==> src/rtl/dbg_trace_buf.sv <==
// Trace capture ring for the ZPU debug bus: records valid debug words while armed,
// optionally stops on a masked PC match plus a post-trigger count, then reads out oldest-first.
module dbg_trace_buf #(
  parameter int DBG_W = 137,
  parameter int PC_W  = 32,
  parameter int DEPTH = 16,
  parameter int AW    = $clog2(DEPTH)
) (
  input  logic             clk,
  input  logic             rst,
  input  logic [DBG_W-1:0] dbg_i,
  input  logic             arm,
  input  logic             stop,
  input  logic             mode,
  input  logic [PC_W-1:0]  trig_pc,
  input  logic [PC_W-1:0]  trig_mask,
  input  logic [AW-1:0]    post_len,
  input  logic             rd_en,
  output logic [DBG_W-2:0] rd_data,
  output logic             rd_valid,
  output logic [AW:0]      count,
  output logic [1:0]       state_o,
  output logic             ovf
);

  typedef enum logic [1:0] {S_IDLE = 2'd0, S_ARMED = 2'd1, S_POST = 2'd2, S_DONE = 2'd3} state_t;

  localparam logic [AW:0] FULL = (AW+1)'(DEPTH);

  state_t              state, state_nxt;
  logic [DBG_W-2:0]    mem [DEPTH];
  logic [AW-1:0]       wr_ptr, rd_ptr, post_cnt, post_len_q;
  logic                mode_q;
  logic                cap_en, rd_ok;
  logic                rec_vld, trig_hit, trig_fire, wr_en, rd_fire;

  assign rec_vld   = dbg_i[DBG_W-1];
  assign trig_hit  = ((dbg_i[PC_W-1:0] ^ trig_pc) & trig_mask) == '0;
  assign trig_fire = (state == S_ARMED) && mode_q && rec_vld && trig_hit && !stop && !arm;
  // arm wins over everything that cycle, including a valid record or a pop
  assign wr_en     = cap_en && rec_vld && !arm;
  assign rd_fire   = rd_ok && rd_en && !arm && (count != '0);

  always_ff @(posedge clk or negedge rst) begin
    if (!rst) state <= S_IDLE;
    else      state <= state_nxt;
  end

  always_comb begin
    state_nxt = state;
    if (arm) begin
      state_nxt = S_ARMED;
    end else begin
      case (state)
        S_ARMED: begin
          if (stop)
            state_nxt = S_DONE;
          else if (mode_q && rec_vld && trig_hit)
            state_nxt = (post_len_q == '0) ? S_DONE : S_POST;
        end
        S_POST: begin
          if (stop || (rec_vld && post_cnt == AW'(1)))
            state_nxt = S_DONE;
        end
        default: ;
      endcase
    end
  end

  always_comb begin
    state_o = state;
    cap_en  = 1'b0;
    rd_ok   = 1'b0;
    case (state)
      S_ARMED, S_POST: cap_en = 1'b1;
      default:         rd_ok  = 1'b1;
    endcase
  end

  // Storage has no reset; count/pointers alone define what is live.
  always_ff @(posedge clk) begin
    if (wr_en) mem[wr_ptr] <= dbg_i[DBG_W-2:0];
  end

  always_ff @(posedge clk or negedge rst) begin
    if (!rst) begin
      wr_ptr     <= '0;
      rd_ptr     <= '0;
      count      <= '0;
      ovf        <= 1'b0;
      rd_data    <= '0;
      rd_valid   <= 1'b0;
      mode_q     <= 1'b0;
      post_len_q <= '0;
      post_cnt   <= '0;
    end else if (arm) begin
      wr_ptr     <= '0;
      rd_ptr     <= '0;
      count      <= '0;
      ovf        <= 1'b0;
      rd_valid   <= 1'b0;
      mode_q     <= mode;
      post_len_q <= post_len;
    end else begin
      rd_valid <= rd_fire;
      if (wr_en) begin
        wr_ptr <= wr_ptr + 1'b1;
        // full ring: drop the oldest entry instead of growing
        if (count == FULL) begin
          rd_ptr <= rd_ptr + 1'b1;
          ovf    <= 1'b1;
        end else begin
          count <= count + 1'b1;
        end
      end
      if (rd_fire) begin
        rd_data <= mem[rd_ptr];
        rd_ptr  <= rd_ptr + 1'b1;
        count   <= count - 1'b1;
      end
      if (trig_fire)
        post_cnt <= post_len_q;
      else if (state == S_POST && wr_en)
        post_cnt <= post_cnt - 1'b1;
    end
  end

endmodule

==> config.mk <==
export PLATFORM = asap7
export DESIGN_NAME = dbg_trace_buf
export DESIGN_NICKNAME = d
export VERILOG_FILES = /design/src/rtl/dbg_trace_buf.sv
export SDC_FILE = /design/constraint.sdc
export NUM_CORES = 2
export LEC_CHECK = 0
export BUFFER_PORTS_ARGS = -buffer_cell BUFx2_ASAP7_75t_R
export CORE_MARGIN = 3
export CORE_UTILIZATION = 35
export CORNER = TC
export DETAILED_ROUTE_END_ITERATION = 8
export SKIP_LAST_GASP = 1
export SLEW_MARGIN = 10
export SYNTH_ARGS = -nofsm -noshare
export SYNTH_HDL_FRONTEND = slang
export SYNTH_SLANG_ARGS = --single-unit
==> constraint.sdc <==
# times in ps, capacitances in fF
create_clock -name clk -period 480 [get_ports clk]
set_input_delay 72 -clock clk [delete_from_list [all_inputs] [get_ports clk]]
set_output_delay 72 -clock clk [all_outputs]
set_load 5 [all_outputs]
Yosys cells after proc, flatten, opt, wreduce, memory -nomap -nowiden
Memories as Yosys holds them, arrays and structs flattened. A register that Yosys moved wholly into a read port is not among the register bits. Cells that the tools add are included.

Bitwise logic cells: 3. Reductions and logical operators: 34. Equal/unequal tests: 7. Add/subtract/negate cells: 5. Muxes and demuxes: 26.

Operator list (number): AND 32 bit (1); logical NOT 32 bit (1); 2-to-1 mux 4 bit (8); XOR 32 bit (1); 2-to-1 mux 5 bit (4); logical AND 1 bit (14); AND reduction 2 bit (5); 2-to-1 mux 1 bit (9); nonzero test 3 bit (3); adder 4 x 1 -> 4 bit, second input constant (2); 2-to-1 mux 2 bit (4); != test 3 bit, second input constant (2); nonzero test 2 bit (3); adder 5 x 1 -> 5 bit, second input constant (1); == test 5 bit, second input constant (1); nonzero test 5 bit (1); subtractor 5 x 1 -> 5 bit, second input constant (1); == test 4 x 1 -> 1 bit, second input constant (1); logical NOT 4 bit (1); != test 4 x 3 -> 1 bit, second input constant (1); one-hot mux 2 bit (2 select lines) (1); subtractor 4 x 1 -> 4 bit, second input constant (1); logical NOT 1 bit (3); AND reduction 3 bit (1); other kinds (5) (5).

Memory bits (writable): 2176. Register bits after elaboration: 26. Logic and storage cells: 85. Memories kept: 1. Bits of input ports: 211. Output and inout port bits: 145.

Memory list: mem (depth 16, width 136, read ports 1, clocked after memory_dff 1, write ports 1, RTL line 31) `logic [DBG_W-2:0] mem [DEPTH];`.

Logic depth before layout (Yosys ltp)
Depth after elaboration: 8. Mapped depth: 10. Depth with buffers taken out: 6.

Worst setup path before layout
No wires, ideal clock.

Path type: reg2reg. Start: register state[0] (netlist: state_o[0]). End: memory mem[1][56] (netlist name). Arrival time: 302.4 ps. Setup time: 20.0 ps. Buffers on the path: 3. Path slack: 157.5 ps. Period minus slack after synthesis: 322.5 ps. Cell stages (with the launch flop): 9. Required time: 460.0 ps. Cells stage by stage: DFFASRHQNx1 XOR2x1 AND3x2 AND3x2 AND3x2 BUFx12f BUFx12f BUFx6f AO21x1.

Cells in the longest elaborated chain, start to end: 7. Elaborated cells on any way between the ends: 8. Classes of those cells: 2 x eq/ne; 3 x mux; 3 x reduce/logical.

RTL lines: start, declared (RTL line 30) `state_t state, state_nxt;`; start signal, assigned (RTL line 46) `else state <= state_nxt;`; == test 2 x 1 -> 1 bit or == test 2 bit (tied branches) (RTL line 74) `case (state)`; OR reduction 2 bit (*) (RTL line 74); 2-to-1 mux 1 bit (*) (RTL line 74); logical AND 1 bit (*) (2 in a row) (RTL line 41) `assign wr_en = cap_en && rec_vld && !arm;`; 2-to-1 mux 1 bit (*) (RTL line 82) `if (wr_en) mem[wr_ptr] <= dbg_i[DBG_W-2:0];`; 2-to-1 mux 1 bit (not written as such) (*) (RTL line 82); end, declared (RTL line 31).

Mark *: on every way between the ends. The rest lies on a longest branch, timed or not.

==> results.ini <==
[layout]
nNetsFinal = 12664
fin_cells = 13305
syn_to_final_growth_pct = 6.823
antennaDiodeCount = 0
drive_above_1_share_pct = 24.12
fillCellCount = 21244
final_design_area_no_fill_mm2 = 0.001679

[grt]
grt_first_pass_wirelength_um = 58480
grt_pass1_vias = 92074
overflow = 0
grt_max_degree = 124
grtUsageTotal_pct = 8.759

[run_status]
violations = negative setup slack
status = finished, violations left

[synthesis]
ys_warn_count = 1
synth.most_common_cell = AO21x1
synth-seq-cells = 2338
async_reset_ff_share_pct = 6.929
synthCells = 12130
yosysTopAreaCell = DFFHQNx1
synth_cell_types = 40
synth_top_area_share_pct = 40.36
yosysSeqAreaShare_pct = 44.27
synthFlopType = DFFHQNx1
synth_area_per_cell_um2 = 0.1296
synth_commonest_cells = AO21x1, NOR2x1, DFFHQNx1
synth.area.top_cells = DFFHQNx1, AO21x1, NOR2x1
synth.cell_area_mm2 = 0.001572

[route]
drt_iter0_markers = 2770
vias = 106699
wirelength_um = 40800
drtPass1Iterations = 4
wl_per_cell_um = 3.067
dr.max_layer_used = M7
drt-m2-wl_um = 17500
route.detailed.drc = 0
wl_m3_um = 18820
wl_m4_um = 3447
final_antenna_net_count = 0
via_per_inst = 8.019

[placement]
place_inst = 12669
place.gp.congestion = 0.5573
dp_slack_ps = 64.10
detailed_place_hpwl_um = 25550
placed_area_mm2 = 0.001574
portBuffers = 355

[hold_path]
min_path_type = in -> reg

[clock_network]
cts.sinks = 2338
clockBufferDepth = 4
cts_made_buffers = 140
cts_tree = done
ctsRootBufferMaster = BUFx16f
clock_latency_ps = 125
clkSlewWorstSetupHoldPaths_ps = 17
h-tree-depth = 4

[power]
switching_power_w = 0.004493
power.density_mw_per_mm2 = 10110
p_comb_share_pct = 22.0
p_leak_nw = 1659
ir_drop_mv = 4.238
intPower_w = 0.01249
total_power_w = 0.01699
sw_frac_of_total_pct = 26.45
p_seq_share_pct = 45.2
p_clk_share_pct = 32.8

[job]
cap_violations = 0

[worst_setup_path]
cp-end-kind = flop
critPathMaxFanout = 97
cp.arrival_ps = 596
critPathKind = reg -> reg
required_ps = 591
cp-start-kind = flop

[sta]
hold_viol = 0
fin_ws_ps = -4.959
rsz0062_at_grt = false
whs_ps = 26.33
slew_violations = 0
period_share_pct = 101.0
setup_viol = 1
period_minus_slack_ps = 485.0
max_freq_mhz = 2062
worst_pin_slew_ps = 315.1
finClkSkew_ps = 13.86
maxSlewHeadroom_pct = 1.516

[floorplan]
rows = 247
fp.coreArea_mm2 = 0.004466
initial_core_util_pct = 35.21
die_x_um = 73.02
io_pins = 356
fp.dieH_um = 73.02
fp.dieArea_mm2 = 0.005332

==> cells by family after synthesis <==
family	after synthesis	synth area share, %
and+or+nand+nor	3889	21.69
AOI/OAI and AO/OA	4150	25.42
buffers and inverters	1712	8.212
other	1	0.002782
xor gates and xnor gates	40	0.4090
DFF	2338	44.27
==> power by group through the flow <==
stage	combinational (W)	sequential (W)	clock, W
final	0.00374	0.00767	0.00557
after global routing	0.00395	0.00770	0.00578
after CTS	0.00378	0.00768	0.00561
after detailed placement	0.00370	0.00786	0
after global placement	0.00369	0.00787	0
after floorplan	0.00310	0.00780	0
==> area by class of cell <==
type	instances	area (µm²)	share of cell area [%]
clock buffer	221	72.48	4.316
clock inverter	30	4.797	0.2856
inverter	569	25.22	1.502
multi-input combinational	8079	747.1	44.48
sequential	2338	695.9	41.44
tap	743	21.67	1.290
tie	162	7.086	0.4219
timing repair buffer	1163	105.2	6.262
==> metal layers <==
metal,global-route usage (%),vias to the layer above
M1,-,40650
M2,22.13,60394
M3,17.17,5078
M4,1.708,569
M5,1.516,6
M6,0,2
M7,0,-
==> per-stage QoR <==
step | TNS, ps | util (%)
2_1_floorplan | 0 | -
3_3_place_gp | 0 | 35.24
3_5_place_dp | 0 | 35.24
4_1_cts | 0 | 37.60
5_1_grt | 0 | 37.61
6_report | -4.959 | 37.61
==> critical path: stages (launching register included) <==
cell         delay (ps)
DFFASRHQNx1          65
BUFx6f               30
BUFx24               35
BUFx24               40
OA211x2              83
OR3x1                31
AO21x1               23
OA211x2              36
AO21x1               24
==> path summary, 6_finish.rpt <==
kind                       startpoint          end  slack, ps  cells after the start
max in group asynchronous         rst  rd_data[81]        321                      6
max                         rd_ptr[1]   rd_data[1]         -5                      8
min reg2reg                       ovf          ovf         60                      1
min                        dbg_i[131]  mem[3][131]         26                      4
max reg2reg                 rd_ptr[1]   rd_data[1]         -5                      8
min in group asynchronous         rst    rd_ptr[0]         35                      5
==> state kept, by name, summed over array words and instances, names as in the netlist <==
register    count
count           5
rd_data       136
ovf             1
rd_valid        1
post_cnt        4
mem          2176
rd_ptr          4
post_len_q      4
mode_q          1
wr_ptr          4
state_o         2
==> cell usage in the layout (no fill, tap or decap), types with 101 or more instances in the layout <==
cell | netlist | routed
OR3x1 | 201 | 201
BUFx24 | 0 | 135
BUFx6f | 89 | 153
NAND2x1 | 519 | 519
BUFx2 | 678 | 762
DFFASRHQNx1 | 162 | 162
INVx1 | 567 | 564
BUFx3 | 211 | 236
TIEHIx1 | 1 | 162
AOI21x1 | 101 | 101
DFFHQNx1 | 2176 | 2176
OA211x2 | 553 | 553
AND2x2 | 740 | 740
AO21x1 | 3045 | 3045
NOR2x1 | 2185 | 2185
OR2x2 | 132 | 132
==> what timing repair did <==
| action | in CTS | in global routing |
|---|---|---|
| endpoints found under the hold margin | 2304 | 0 |
| resized for setup | 0 | 0 |
| hold buffers | 383 | 0 |
| endpoints found under the setup margin | 0 | 1 |
| setup buffers | 0 | 1 |
(Power assumes the default switching activity.)
